This run uses the IHP SG13G2 PDK with a modified .lib file. The gates' delay, capacitance and power values were changed, so the results differ from those of the original IHP SG13G2. The other PDK files (.lef, .gds, wire RC) are unchanged.

## config.mk

```make
export PLATFORM = ihp-sg13g2
export DESIGN_NAME = sipo_frame_ctrl
export DESIGN_NICKNAME = d
export VERILOG_FILES = /design/src/rtl/sipo_ctrl_pkg.sv /design/src/rtl/sipo_shift_core.sv /design/src/rtl/sipo_frame_ctrl.sv
export SDC_FILE = /design/constraint.sdc
export NUM_CORES = 1
export LEC_CHECK = 0
export BUFFER_PORTS_ARGS = -buffer_cell sg13g2_buf_2
export CAP_MARGIN = 10
export CORE_AREA = 24 24 87 90
export CTS_CLUSTER_DIAMETER = 120
export DETAILED_ROUTE_END_ITERATION = 8
export DIE_AREA = 0 0 111 114
export LIB_FILES = /design/modified/sg13g2_stdcell_typ_1p20V_25C.lib
export SKIP_CTS_REPAIR_TIMING = 1
export SLEW_MARGIN = 40
export SYNTH_ARGS = -nofsm -noshare
export SYNTH_HDL_FRONTEND = slang
export SYNTH_SLANG_ARGS = --single-unit
```

## constraint.sdc

```tcl
create_clock -name clk -period 0.9 [get_ports clk]
set_clock_uncertainty 0.05 [all_clocks]
set_input_delay 0.045 -clock clk [delete_from_list [all_inputs] [get_ports clk]]
set_output_delay 0.045 -clock clk [all_outputs]
set_load 0.05 [all_outputs]
```

## src/rtl/sipo_ctrl_pkg.sv

```systemverilog
// rtl/sipo_ctrl_pkg.sv - shared state encoding for the SIPO frame controller
package sipo_ctrl_pkg;

  localparam int STATE_W = 2;

  typedef enum logic [STATE_W-1:0] {
    ST_IDLE   = 2'd0,
    ST_SHIFT  = 2'd1,
    ST_PARITY = 2'd2,
    ST_HOLD   = 2'd3
  } state_t;

endpackage

```

## src/rtl/sipo_shift_core.sv

```systemverilog
// rtl/sipo_shift_core.sv - left-shifting serial-in shift register, MSB first
module sipo_shift_core #(
  parameter int WIDTH = 4
) (
  input  logic             clk,
  input  logic             reset,
  input  logic             clr,
  input  logic             shift_en,
  input  logic             din,
  output logic [WIDTH-1:0] q
);

  logic [WIDTH-1:0] r_q;

  // Shift register: clear wins over shift so an aborted frame never leaks a bit
  always_ff @(posedge clk) begin
    if (reset || clr) begin
      r_q <= '0;
    end else if (shift_en) begin
      r_q <= {r_q[WIDTH-2:0], din};
    end
  end

  assign q = r_q;

endmodule

```

## src/rtl/sipo_frame_ctrl.sv

```systemverilog
// rtl/sipo_frame_ctrl.sv - SIPO frame controller; optional parity via SIPO_PARITY_EN
module sipo_frame_ctrl
  import sipo_ctrl_pkg::*;
#(
  parameter int WIDTH = 4
) (
  input  logic             clk,
  input  logic             reset,
  input  logic             start,
  input  logic             bit_valid,
  input  logic             serial_data_in,
  input  logic             out_ready,
  input  logic             clear_err,
  output logic [WIDTH-1:0] parallel_data_out,
  output logic             out_valid,
  output logic             busy,
  output logic             overrun,
  output logic             parity_err
);

  localparam int CNT_W = $clog2(WIDTH + 1);
  localparam logic [CNT_W-1:0] LAST_IDX = CNT_W'(WIDTH - 1);

  state_t           r_state;
  state_t           w_next;
  logic [CNT_W-1:0] r_cnt;
  logic [WIDTH-1:0] r_pdo;
  logic             r_out_valid;
  logic             r_busy;
  logic             r_overrun;

  logic             w_clr;
  logic             w_shift;
  logic             w_cnt_clr;
  logic             w_cnt_inc;
  logic             w_load;
  logic             w_ovr_set;
  logic [WIDTH-1:0] w_q;
  logic [WIDTH-1:0] w_load_word;
  logic             w_unused_msb;

  sipo_shift_core #(
    .WIDTH(WIDTH)
  ) u_shift_core (
    .clk     (clk),
    .reset   (reset),
    .clr     (w_clr),
    .shift_en(w_shift),
    .din     (serial_data_in),
    .q       (w_q)
  );

  // The completed word is the register contents after the final shift,
  // formed here so it can be captured on the same edge as the last bit.
  assign w_load_word  = {w_q[WIDTH-2:0], serial_data_in};
  assign w_unused_msb = w_q[WIDTH-1];

`ifdef SIPO_PARITY_EN
  logic r_parity_err;
  logic w_par_fail;
`endif

  // Next-state and control decode; start aborts any partial frame
  always_comb begin
    w_next    = r_state;
    w_clr     = 1'b0;
    w_shift   = 1'b0;
    w_cnt_clr = 1'b0;
    w_cnt_inc = 1'b0;
    w_load    = 1'b0;
    w_ovr_set = 1'b0;
`ifdef SIPO_PARITY_EN
    w_par_fail = 1'b0;
`endif
    case (r_state)
      ST_IDLE: begin
        if (start) begin
          w_clr     = 1'b1;
          w_cnt_clr = 1'b1;
          w_next    = ST_SHIFT;
        end
      end
      ST_SHIFT: begin
        if (start) begin
          w_clr     = 1'b1;
          w_cnt_clr = 1'b1;
        end else if (bit_valid) begin
          w_shift   = 1'b1;
          w_cnt_inc = 1'b1;
          if (r_cnt == LAST_IDX) begin
            w_load = 1'b1;
`ifdef SIPO_PARITY_EN
            w_next = ST_PARITY;
`else
            w_next = ST_HOLD;
`endif
          end
        end
      end
`ifdef SIPO_PARITY_EN
      ST_PARITY: begin
        if (start) begin
          w_clr     = 1'b1;
          w_cnt_clr = 1'b1;
          w_next    = ST_SHIFT;
        end else if (bit_valid) begin
          w_par_fail = ^{r_pdo, serial_data_in};
          w_next     = ST_HOLD;
        end
      end
`endif
      ST_HOLD: begin
        if (out_ready) begin
          if (start) begin
            w_clr     = 1'b1;
            w_cnt_clr = 1'b1;
            w_next    = ST_SHIFT;
          end else begin
            w_next = ST_IDLE;
          end
        end else if (bit_valid) begin
          w_ovr_set = 1'b1;
        end
      end
      default: begin
        w_next = ST_IDLE;
      end
    endcase
  end

  // State register
  always_ff @(posedge clk) begin
    if (reset) begin
      r_state <= ST_IDLE;
    end else begin
      r_state <= w_next;
    end
  end

  // Bit counter; saturates at WIDTH because the frame leaves SHIFT on the last bit
  always_ff @(posedge clk) begin
    if (reset || w_cnt_clr) begin
      r_cnt <= '0;
    end else if (w_cnt_inc) begin
      r_cnt <= r_cnt + CNT_W'(1);
    end
  end

  // Output word: changes only when a frame's last data bit is captured
  always_ff @(posedge clk) begin
    if (reset) begin
      r_pdo <= '0;
    end else if (w_load) begin
      r_pdo <= w_load_word;
    end
  end

  // Registered status derived from the state being entered
  always_ff @(posedge clk) begin
    if (reset) begin
      r_out_valid <= 1'b0;
      r_busy      <= 1'b0;
    end else begin
      r_out_valid <= (w_next == ST_HOLD);
      r_busy      <= (w_next == ST_SHIFT) || (w_next == ST_PARITY);
    end
  end

  // Sticky overrun; a new event on the same edge beats clear_err
  always_ff @(posedge clk) begin
    if (reset) begin
      r_overrun <= 1'b0;
    end else if (w_ovr_set) begin
      r_overrun <= 1'b1;
    end else if (clear_err) begin
      r_overrun <= 1'b0;
    end
  end

`ifdef SIPO_PARITY_EN
  // Sticky parity error; a new mismatch on the same edge beats clear_err
  always_ff @(posedge clk) begin
    if (reset) begin
      r_parity_err <= 1'b0;
    end else if (w_par_fail) begin
      r_parity_err <= 1'b1;
    end else if (clear_err) begin
      r_parity_err <= 1'b0;
    end
  end
  assign parity_err = r_parity_err;
`else
  assign parity_err = 1'b0;
`endif

  assign parallel_data_out = r_pdo;
  assign out_valid         = r_out_valid;
  assign busy              = r_busy;
  assign overrun           = r_overrun;

endmodule

```

## ihp-sg13g2_excerpts/config.mk

```make
# From ihp-sg13g2/config.mk (excerpt)
# A value set with ?= is a default, which the design's own settings replace.
export DONT_USE_CELLS += \
sg13g2_lgcp_1 \
sg13g2_sighold \
sg13g2_slgcp_1 \
sg13g2_dfrbp_2
export IO_PLACER_V ?= Metal2
export IO_PLACER_H ?= Metal3
export MIN_ROUTING_LAYER    ?= Metal2
export MAX_ROUTING_LAYER    ?= Metal5
```

## ihp-sg13g2_excerpts/tech.lef

```lef
# From ihp-sg13g2/lef/sg13g2_tech.lef (excerpt)
LAYER Metal1
  TYPE ROUTING ;
  DIRECTION HORIZONTAL ;
  PITCH 0.42 ;
  WIDTH 0.16 ;
END Metal1
LAYER Metal2
  TYPE ROUTING ;
  DIRECTION VERTICAL ;
  PITCH 0.48 ;
  WIDTH 0.20 ;
END Metal2
LAYER Metal3
  TYPE ROUTING ;
  DIRECTION HORIZONTAL ;
  PITCH 0.42 ;
  WIDTH 0.20 ;
END Metal3
LAYER Metal4
  TYPE ROUTING ;
  DIRECTION VERTICAL ;
  PITCH 0.48 ;
  WIDTH 0.20 ;
END Metal4
LAYER Metal5
  TYPE ROUTING ;
  DIRECTION HORIZONTAL ;
  PITCH 0.42 ;
  WIDTH 0.20 ;
END Metal5
# From ihp-sg13g2/lef/sg13g2_stdcell.lef (excerpt)
SITE CoreSite
  CLASS CORE ;
  SIZE 0.48 BY 3.78 ;
END CoreSite
```

## ihp-sg13g2_excerpts/setRC.tcl

```tcl
# From ihp-sg13g2/setRC.tcl (excerpt)
# Resistance in kohm and capacitance in pF, per um of wire. Final timing uses extracted values instead.
set_layer_rc -layer Metal2 -resistance 2.53519E-03 -capacitance 1.69121E-04
set_layer_rc -layer Metal3 -resistance 1.54329E-03 -capacitance 1.82832E-04
set_layer_rc -layer Metal4 -resistance 6.31424E-04 -capacitance 1.66454E-04
set_layer_rc -layer Metal5 -resistance 6.84051E-04 -capacitance 8.57431E-05
set_wire_rc -signal -resistance 2.07259E-03 -capacitance 1.73072E-04
set_wire_rc -clock -resistance 2.48603E-03 -capacitance 1.44812E-04
```

## ihp-sg13g2_excerpts/modified/cells.lib

```liberty
/* Modified .lib (not the original IHP SG13G2 values) */
/* An excerpt, not the whole library; the values are the modified ones that the flow read. Cells:
   for some kinds of gate, the type with the most total area after synthesis. It also covers part of
   the worst setup path after layout. Some of that path's arcs have their delay table, with only the
   index points near the path's slews and loads. Where several tables fit an arc's edges, the
   slowest sets its delay; tables that set no delay on this path are left out. Further tables are
   examples, with their first few index points only. Other cells, attributes and tables are omitted.
   */
/* /design/modified/sg13g2_stdcell_typ_1p20V_25C.lib (modified) */
library (sg13g2_stdcell_typ_1p20V_25C) {
  delay_model : table_lookup;
  capacitive_load_unit (1,pf);
  leakage_power_unit : "1pW";
  time_unit : "1ns";
  voltage_unit : "1V";
  input_threshold_pct_fall : 50;
  input_threshold_pct_rise : 50;
  nom_voltage : 1.2;
  output_threshold_pct_fall : 50;
  output_threshold_pct_rise : 50;
  slew_lower_threshold_pct_fall : 20;
  slew_lower_threshold_pct_rise : 20;
  slew_upper_threshold_pct_fall : 80;
  slew_upper_threshold_pct_rise : 80;
  power_lut_template (POWER_7x7ds1) {
    variable_1 : input_transition_time;
    variable_2 : total_output_net_capacitance;
  }
  lu_table_template (TIMING_DELAY_7x7ds1) {
    variable_1 : input_net_transition;
    variable_2 : total_output_net_capacitance;
  }
  power_lut_template (passive_POWER_7x1ds1) {
    variable_1 : input_transition_time;
  }
  cell (sg13g2_a21oi_2) {
    area : 14.5152;
    cell_leakage_power : 606.707;
    pin (Y) {
      direction : "output";
      function : "!((A1*A2)+B1)";
      timing () {
        related_pin : "A1";
        timing_sense : negative_unate;
        timing_type : combinational;
        cell_rise (TIMING_DELAY_7x7ds1) {
          index_1 ("0.0186, 0.0966");
          index_2 ("0.001, 0.0468, 0.078");
          values ( \
            "0.0448237, 0.187446, 0.282452", \
            "0.0706628, 0.221438, 0.316927" \
          );
        }
      }
      internal_power () {
        related_pin : "B1";
        rise_power (POWER_7x7ds1) {
          index_1 ("0.0186, 0.0966, 0.174");
          index_2 ("0.001, 0.0468, 0.078");
          values ( \
            "0.0040993, 0.00504236, 0.0049655", \
            "0.00408662, 0.00463445, 0.0045856", \
            "0.0045194, 0.00440848, 0.00454442" \
          );
        }
      }
    }
    pin (A1) {
      direction : "input";
      capacitance : 0.00488295;
    }
    pin (A2) {
      direction : "input";
      capacitance : 0.00510744;
    }
    pin (B1) {
      direction : "input";
      capacitance : 0.00473769;
    }
  }
  cell (sg13g2_and2_1) {
    area : 9.072;
    cell_leakage_power : 185.774;
    pin (X) {
      direction : "output";
      function : "(A*B)";
      timing () {
        related_pin : "A";
        timing_sense : positive_unate;
        timing_type : combinational;
        cell_rise (TIMING_DELAY_7x7ds1) {
          index_1 ("0.0186, 0.0966, 0.174");
          index_2 ("0.001, 0.0234, 0.039");
          values ( \
            "0.0464082, 0.0945574, 0.125149", \
            "0.068941, 0.117772, 0.14831", \
            "0.0837277, 0.133136, 0.163834" \
          );
        }
      }
    }
    pin (A) {
      direction : "input";
      capacitance : 0.00284767;
    }
    pin (B) {
      direction : "input";
      capacitance : 0.00284045;
    }
  }
  cell (sg13g2_buf_2) {
    area : 9.072;
    pin (X) {
      direction : "output";
      function : "A";
      timing () {
        related_pin : "A";
        timing_sense : positive_unate;
        timing_type : combinational;
        cell_fall (TIMING_DELAY_7x7ds1) {
          index_1 ("0.0186, 0.0966");
          index_2 ("0.001, 0.0468");
          values ( \
            "0.0567744, 0.113988", \
            "0.0905157, 0.148939" \
          );
        }
      }
    }
    pin (A) {
      direction : "input";
      capacitance : 0.00222637;
    }
  }
  cell (sg13g2_buf_8) {
    area : 23.5872;
    cell_leakage_power : 1309.18;
    pin (X) {
      direction : "output";
      function : "A";
    }
    pin (A) {
      direction : "input";
      capacitance : 0.00728091;
    }
  }
  cell (sg13g2_dfrbpq_1) {
    area : 48.9888;
    cell_leakage_power : 694.302;
    pin (Q) {
      direction : "output";
      function : "IQ";
      timing () {
        related_pin : "CLK";
        timing_sense : non_unate;
        timing_type : rising_edge;
        cell_fall (TIMING_DELAY_7x7ds1) {
          index_1 ("0.0186, 0.0966");
          index_2 ("0.001, 0.0234");
          values ( \
            "0.103371, 0.140109", \
            "0.128569, 0.165392" \
          );
        }
      }
    }
    pin (CLK) {
      direction : "input";
      capacitance : 0.00276968;
      internal_power () {
        rise_power (passive_POWER_7x1ds1) {
          index_1 ("0.0186, 0.0966");
          values ( \
            "0.0119305, 0.0115133" \
          );
        }
      }
    }
    pin (D) {
      direction : "input";
      capacitance : 0.00141962;
    }
    pin (RESET_B) {
      direction : "input";
      capacitance : 0.00508666;
    }
    ff (IQ,IQN) {
      clear : "RESET_B'";
      clocked_on : "CLK";
      next_state : "D";
    }
  }
  cell (sg13g2_inv_1) {
    area : 5.4432;
    cell_leakage_power : 173.889;
    pin (Y) {
      direction : "output";
      function : "!(A)";
      timing () {
        related_pin : "A";
        timing_sense : negative_unate;
        timing_type : combinational;
        cell_rise (TIMING_DELAY_7x7ds1) {
          index_1 ("0.0186, 0.0966, 0.174");
          index_2 ("0.001, 0.0234, 0.039");
          values ( \
            "0.0168631, 0.0696155, 0.105072", \
            "0.0326634, 0.104451, 0.14132", \
            "0.0405566, 0.132045, 0.173214" \
          );
        }
      }
    }
    pin (A) {
      direction : "input";
      capacitance : 0.00246601;
    }
  }
  cell (sg13g2_nand2_1) {
    area : 7.2576;
    cell_leakage_power : 174.678;
    pin (Y) {
      direction : "output";
      function : "!(A*B)";
      internal_power () {
        related_pin : "B";
        rise_power (POWER_7x7ds1) {
          index_1 ("0.0186, 0.0966, 0.174");
          index_2 ("0.001, 0.0234");
          values ( \
            "0.00247441, 0.00266157", \
            "0.0022809, 0.00248889", \
            "0.00242848, 0.00241066" \
          );
        }
      }
    }
    pin (A) {
      direction : "input";
      capacitance : 0.00253962;
    }
    pin (B) {
      direction : "input";
      capacitance : 0.00262075;
    }
  }
  cell (sg13g2_nand2b_1) {
    area : 9.072;
    pin (Y) {
      direction : "output";
      function : "!(!A_N*B)";
      timing () {
        related_pin : "A_N";
        timing_sense : positive_unate;
        timing_type : combinational;
        cell_fall (TIMING_DELAY_7x7ds1) {
          index_1 ("0.0186, 0.0966, 0.174");
          index_2 ("0.001, 0.0234, 0.039");
          values ( \
            "0.0501202, 0.126949, 0.178212", \
            "0.0758865, 0.15319, 0.204576", \
            "0.091872, 0.169413, 0.220801" \
          );
        }
      }
    }
    pin (A_N) {
      direction : "input";
      capacitance : 0.00197312;
    }
    pin (B) {
      direction : "input";
      capacitance : 0.00266233;
    }
  }
  cell (sg13g2_nor2_1) {
    area : 7.2576;
    cell_leakage_power : 126.044;
    pin (Y) {
      direction : "output";
      function : "!(A+B)";
      timing () {
        related_pin : "B";
        timing_sense : negative_unate;
        timing_type : combinational;
        cell_fall (TIMING_DELAY_7x7ds1) {
          index_1 ("0.0186, 0.0966");
          index_2 ("0.001, 0.0234, 0.039");
          values ( \
            "0.0217193, 0.0730032, 0.107129", \
            "0.0427645, 0.118583, 0.155619" \
          );
        }
      }
    }
    pin (A) {
      direction : "input";
      capacitance : 0.00310149;
    }
    pin (B) {
      direction : "input";
      capacitance : 0.00297744;
    }
  }
  cell (sg13g2_o21ai_1) {
    area : 9.072;
    cell_leakage_power : 322.932;
    pin (Y) {
      direction : "output";
      function : "!((A1+A2)*B1)";
      timing () {
        related_pin : "A1";
        timing_sense : negative_unate;
        timing_type : combinational;
        cell_rise (TIMING_DELAY_7x7ds1) {
          index_1 ("0.0186, 0.0966, 0.174");
          index_2 ("0.001, 0.0234");
          values ( \
            "0.0401049, 0.134176", \
            "0.057209, 0.153619", \
            "0.0683304, 0.170259" \
          );
        }
      }
    }
    pin (A1) {
      direction : "input";
      capacitance : 0.00424815;
    }
    pin (A2) {
      direction : "input";
      capacitance : 0.00420916;
    }
    pin (B1) {
      direction : "input";
      capacitance : 0.00404413;
    }
  }
  cell (sg13g2_tiehi) {
    area : 7.2576;
    cell_leakage_power : 138.778;
    pin (L_HI) {
      direction : "output";
      function : "1";
    }
  }
  cell (sg13g2_xnor2_1) {
    area : 14.5152;
    cell_leakage_power : 294.098;
    pin (Y) {
      direction : "output";
      function : "!(A^B)";
      timing () {
        related_pin : "B";
        timing_sense : positive_unate;
        timing_type : combinational;
        when : "A";
        cell_rise (TIMING_DELAY_7x7ds1) {
          index_1 ("0.0186, 0.0966, 0.174, 0.3294");
          index_2 ("0.001, 0.0234, 0.039");
          values ( \
            "0.0701141, 0.138943, 0.183035", \
            "0.103341, 0.173722, 0.218224", \
            "0.125329, 0.196631, 0.241347", \
            "0.156388, 0.230262, 0.274762" \
          );
        }
      }
    }
    pin (A) {
      direction : "input";
      capacitance : 0.00579044;
    }
    pin (B) {
      direction : "input";
      capacitance : 0.00524096;
    }
  }
}
```

The following results are with the modified .lib, not the original.
==> Yosys cells after proc, flatten, opt, wreduce, memory -nomap -nowiden <==
Index checks and enable logic that the tools add are counted.
{ "word_totals": {"reg_bits": 15, "in_bits": 7, "output_inout_bits": 8, "word_cells": 40} }
{ "classes": {"addsub": 1, "eq_ne": 6, "muxes": 21, "n_reduce_logical": 5} }
{ "op_table": {"columns": ["op", "count"], "rows": [
  ["$mux 1", 14],
  ["$mux 2", 5],
  ["$eq 2x2->1 const B", 3],
  ["$pmux 2 s3", 1],
  ["$eq 2x1->1 const B", 2],
  ["$add 3x1->3 const B", 1],
  ["$eq 3x2->1 const B", 1],
  ["$logic_not 2->1", 1],
  ["$logic_or 1x1->1", 2],
  ["$pmux 1 s2", 1],
  ["$reduce_bool 2->1", 1],
  ["$reduce_or 2->1", 1]
]} }

==> Longest topological paths before layout <==
{ "logic_depth": {"word_depth": 7, "depth_mapped": 5, "depth_no_buf": 4} }

==> Hierarchy <==
From an unflattened synthesis, not the netlist that was laid out.
{ "unflattened": {"hier_cells": 73, "area_unflattened_um2": 1288.2} }
{ "by_module_without_submodules": {"columns": ["mod", "instances", "cells_per_inst", "area_each_um2", "seq_area_each_um2"], "rows": [
  ["sipo_frame_ctrl", 1, 55, 974.3, 538.9],
  ["sipo_shift_core", 1, 18, 313.9, 196.0]
]} }

==> Least setup slack after synthesis <==
OpenSTA, ideal clock, no wires.
{ "synth_path": {"path_kind": "reg-to-reg", "start": "register, netlist name out_valid", "end": "register r_pdo[0] (netlist: parallel_data_out[0])", "arrival_ns": 0.759, "required_time_ns": 0.769, "path_slack_ns": 0.010, "path_stages_with_launch": 6, "path_cell_list": "dfrbpq_1 nand2b_1 buf_4 nor4_2 nand2b_1 a21oi_2"} }
{ "synth_lines": {"columns": ["item", "line_no", "rtl"], "rows": [
  ["end signal: assignment", "sipo_frame_ctrl.sv:154", "r_pdo <= w_load_word;"],
  ["end: declaration", "sipo_frame_ctrl.sv:27", "logic [WIDTH-1:0] r_pdo;"]
]} }

==> Cells and area after synthesis, for the excerpt's cell types <==
{ "synth_cell_usage": {"columns": ["cell_type", "count", "area_um2"], "rows": [
  ["dfrbpq_1", 14, 685.8],
  ["a21oi_2", 5, 72.6],
  ["nand2_1", 8, 58.1],
  ["nand2b_1", 6, 54.4],
  ["o21ai_1", 6, 54.4],
  ["nor2_1", 6, 43.5],
  ["xnor2_1", 3, 43.5],
  ["buf_8", 1, 23.6],
  ["inv_1", 4, 21.8],
  ["and2_1", 1, 9.1],
  ["tiehi", 1, 7.3],
  ["types not in the excerpt (9)", 14, 150.6],
  ["total", 69, 1224.7]
]} }

==> Slew, load and delay along the final worst setup path <==
Extracted parasitics: loads include the wires, and delays are computed at the effective capacitance, not at the whole load.
{ "layout_launch": {"path_kind": "reg-to-reg", "launch_clk_at_ns": 0.1562} }
{ "layout_path_arcs": {"columns": ["cell_type", "arc", "edge_in_out", "input_wire_delay_ns", "in_slew_ns", "fanout", "load_cap_pF", "cell_delay_ns", "out_arrival_ns"], "rows": [
  ["dfrbpq_1", "CLK -> Q", "rise -> fall", 0.0000, 0.0728, 6, 0.0231, 0.1570, 0.3132],
  ["nand2b_1", "A_N -> Y", "fall -> fall", 0.0003, 0.0518, 2, 0.0111, 0.0958, 0.4092],
  ["buf_2", "A -> X", "fall -> fall", 0.0000, 0.0626, 6, 0.0254, 0.1065, 0.5157],
  ["nor2_1", "B -> Y", "fall -> rise", 0.0001, 0.0478, 4, 0.0185, 0.1493, 0.6651],
  ["xnor2_1", "B -> Y", "rise -> rise", 0.0002, 0.1659, 1, 0.0035, 0.1311, 0.7964],
  ["nor2_1", "B -> Y", "rise -> fall", 0.0000, 0.0851, 1, 0.0028, 0.0454, 0.8418]
]} }
{ "layout_capture": {"arrival_ns": 0.8418, "required_time_ns": 0.9354, "path_slack_ns": 0.0935} }

The following results are with the modified .lib, not the original.
==> out/metrics.yaml <==
timing:
  rsz0062_at_grt: "no"
  hold_viol: 0
  tns_ns: 0
  setup_viol: 0
  final.period_utilization_pct: 89.6
  fin_crit_ns: 0.806
  setup_slack_ns: 0.0935
  hold_slack_ns: 0.0379
  drv_fanout: 0
  worst_pin_slew_ns: 0.166
  fmax_mhz: 1240
  maxSlewHeadroom_pct: 93.4
  slew_violations: 0
global_route:
  antenna_found_initial: 0
  grt_pass1_vias: 477
  grt.overflow.total: 0
  grt_max_degree: 9
  track_usage_pct: 2.27
  grt_pass1_wl_um: 2980
worst_setup_path:
  regToRegSetupSlack_ns: 0.09
  cp.arrival_ns: 0.84
  path_delay_family: "simple AND/OR/NAND/NOR gates"
  reg2reg_to: "r_cnt[0]"
  path_class: "register to register"
  worst_setup_path_end_kind: "register"
  crit_chain: "nand2b_1 > buf_2 > nor2_1 > xnor2_1 > nor2_1"
  worst_r2r_path_depth: 5
  cpMaxStageDelayCell: "dfrbpq_1"
  crit_path_frequent_cell: "nor2_1"
  max_stage_delay_ns: 0.16
  crit_fanout: 6
  critPathRequiredTime_ns: 0.94
  critPathBufInv: 1
  reg2reg_from: "out_valid"
  setup.worst_path.start_class: "register"
floorplan:
  die_area_sq_mm: 0.0127
  n_tap_cell: 0
  die_w_um: 111
  io-pin-count: 15
  core_sq_mm: 0.00380
  rows: 16
  start_util_pct: 32.2
  fp.dieH_um: 114
routing:
  dr_wl_metal4_um: 23
  num_vias: 518
  ant_nets: 0
  metal2_length_um: 1090
  routedWlPerCell_um: 18.9
  drc: 0
  viasPerCell: 5.03
  drtPass1Iterations: 4
  wl_metal3_um: 828
  drt_wl_total_um: 1950
  drt_iter0_markers: 29
worst_hold_path:
  whs_path_depth: 3
  hold_path_class: "input pin to register"
  holdCritStartpoint: "start"
  min_to: "r_state[0]"
flow_run:
  drv_cap: 0
layout:
  antenna_cells: 0
  syn2layout_area_growth_pct: 24.6
  drive_gt1_share_pct: 24.3
  layout.nets: 112
  final_cells: 103
  final_cell_mix: "buf_2 (18), dfrbpq_1 (14), tiehi (14)"
  final_common_cell: "buf_2"
place:
  globalplace.congestion: 0.501
  placed_cells: 95
  port_buffers: 13
  dp_hpwl_um: 1560
  place_ws_ns: 0.103
cts:
  clkSinkCount: 14
  insertion_delay_ns: 0.16
  h-tree-depth: 1
  numCtsBuffers: 3
  root_buffer: "buf_2"
  clkTransAtPathRegs_ns: 0.07
  clockBufferDepth: 2
  cts_tree: "built"
logic_synthesis:
  yosys_warnings: 1
  synth_seq_cells: 14
  synth_top_area_share_pct: 56.0
  netlist_area_sq_mm: 0.00122
  syn_avg_cell_area_sq_um: 17.7
  yosys.area.top_type: "dfrbpq_1"
  synth_cells: 69
  ys_seq_area_share_pct: 56.0
  synth.distinct_cells: 20
  synth.area.top_cells: "dfrbpq_1 (56%), a21oi_2 (5.9%), nand2_1 (4.7%)"
status:
  status: "completed"
power:
  irDropWorstVdd_v: 0.00267
  p_leak_nw: 340
  powerDensity_mw_per_mm2: 778
  power_mw: 1.19
[stage by stage]
stage | area [sq um] | util [%]
finish | 1530 | 40.1
global route | 1530 | 40.1
CTS | 1440 | 38.0
detailed placement | 1420 | 37.3
global placement | 1420 | 37.3
floorplan | 1320 | -
[cell usage after synthesis]
library cell and number:
inv_1 4, nor2_1 6, buf_1 1, tielo 1
nand2_1 8, buf_4 1, tiehi 1, buf_8 1
nand2b_2 1, and2_1 1, a21o_1 1, xnor2_1 3
nand2b_1 6, o21ai_1 6, a21oi_1 5, dfrbpq_1 14
a21oi_2 5, nor4_2 1, nor3_1 2, nand3_1 1
[worst max path at each step]
| stage | from | slack, ns | depth (start not counted) | endpoint |
|---|---|---|---|---|
| after global placement | out_valid | 0.11 | 5 | r_cnt[0] |
| final | out_valid | 0.09 | 5 | r_cnt[0] |
| after CTS | out_valid | 0.09 | 5 | r_cnt[0] |
| after detailed placement | out_valid | 0.10 | 5 | r_cnt[0] |
| after global routing | out_valid | 0.008 | 5 | u_shift_core.q[2] |
| after floorplan | out_valid | 0.01 | 5 | parallel_data_out[0] |
[area by class of cell]
class | count | area [sq um]
multi-input cells | 46 | 457
tie cells | 15 | 109
flip-flops and latches | 14 | 686
fillers | 248 | 2280
repair buffers | 21 | 225
inverters | 4 | 21.8
clock buffers | 3 | 27.2
[sequential cells by signal (all words and copies together), names as in the netlist]
signal             count
r_state                1
parallel_data_out      4
overrun                1
out_valid              1
busy                   1
u_shift_core.q         3
r_cnt                  3
[power by group]
part           internal, mW  total, mW  switching [mW]
combinational        0.0373     0.0783          0.0409
clock                0.0866      0.198           0.111
sequential            0.908      0.911         0.00312
total                  1.03       1.19           0.155
[routing by layer]
metal   GRT usage (%)  share of wire [%]
Metal3           3.38                 43
Metal2           5.98                 56
Metal4         0.0771                1.2
Metal5              0                  0
[worst register-to-register path, stage delays in order (launching register included)]
cell	delay [ns]
dfrbpq_1	0.16
nand2b_1	0.10
buf_2	0.11
nor2_1	0.15
xnor2_1	0.13
nor2_1	0.05
[logic make-up (layout without fill, tap and decap cells)]
family | Yosys count | in the layout | synth area share (%)
DFF | 14 | 14 | 56.0
other | 2 | 15 | 1.19
buffers and inverters | 7 | 28 | 5.48
xor gates and xnor gates | 3 | 3 | 3.56
and+or+nand+nor | 26 | 26 | 18.7
AOI/OAI and AO/OA | 17 | 17 | 15.1
No activity file was read; power rests on OpenSTA's default activity.
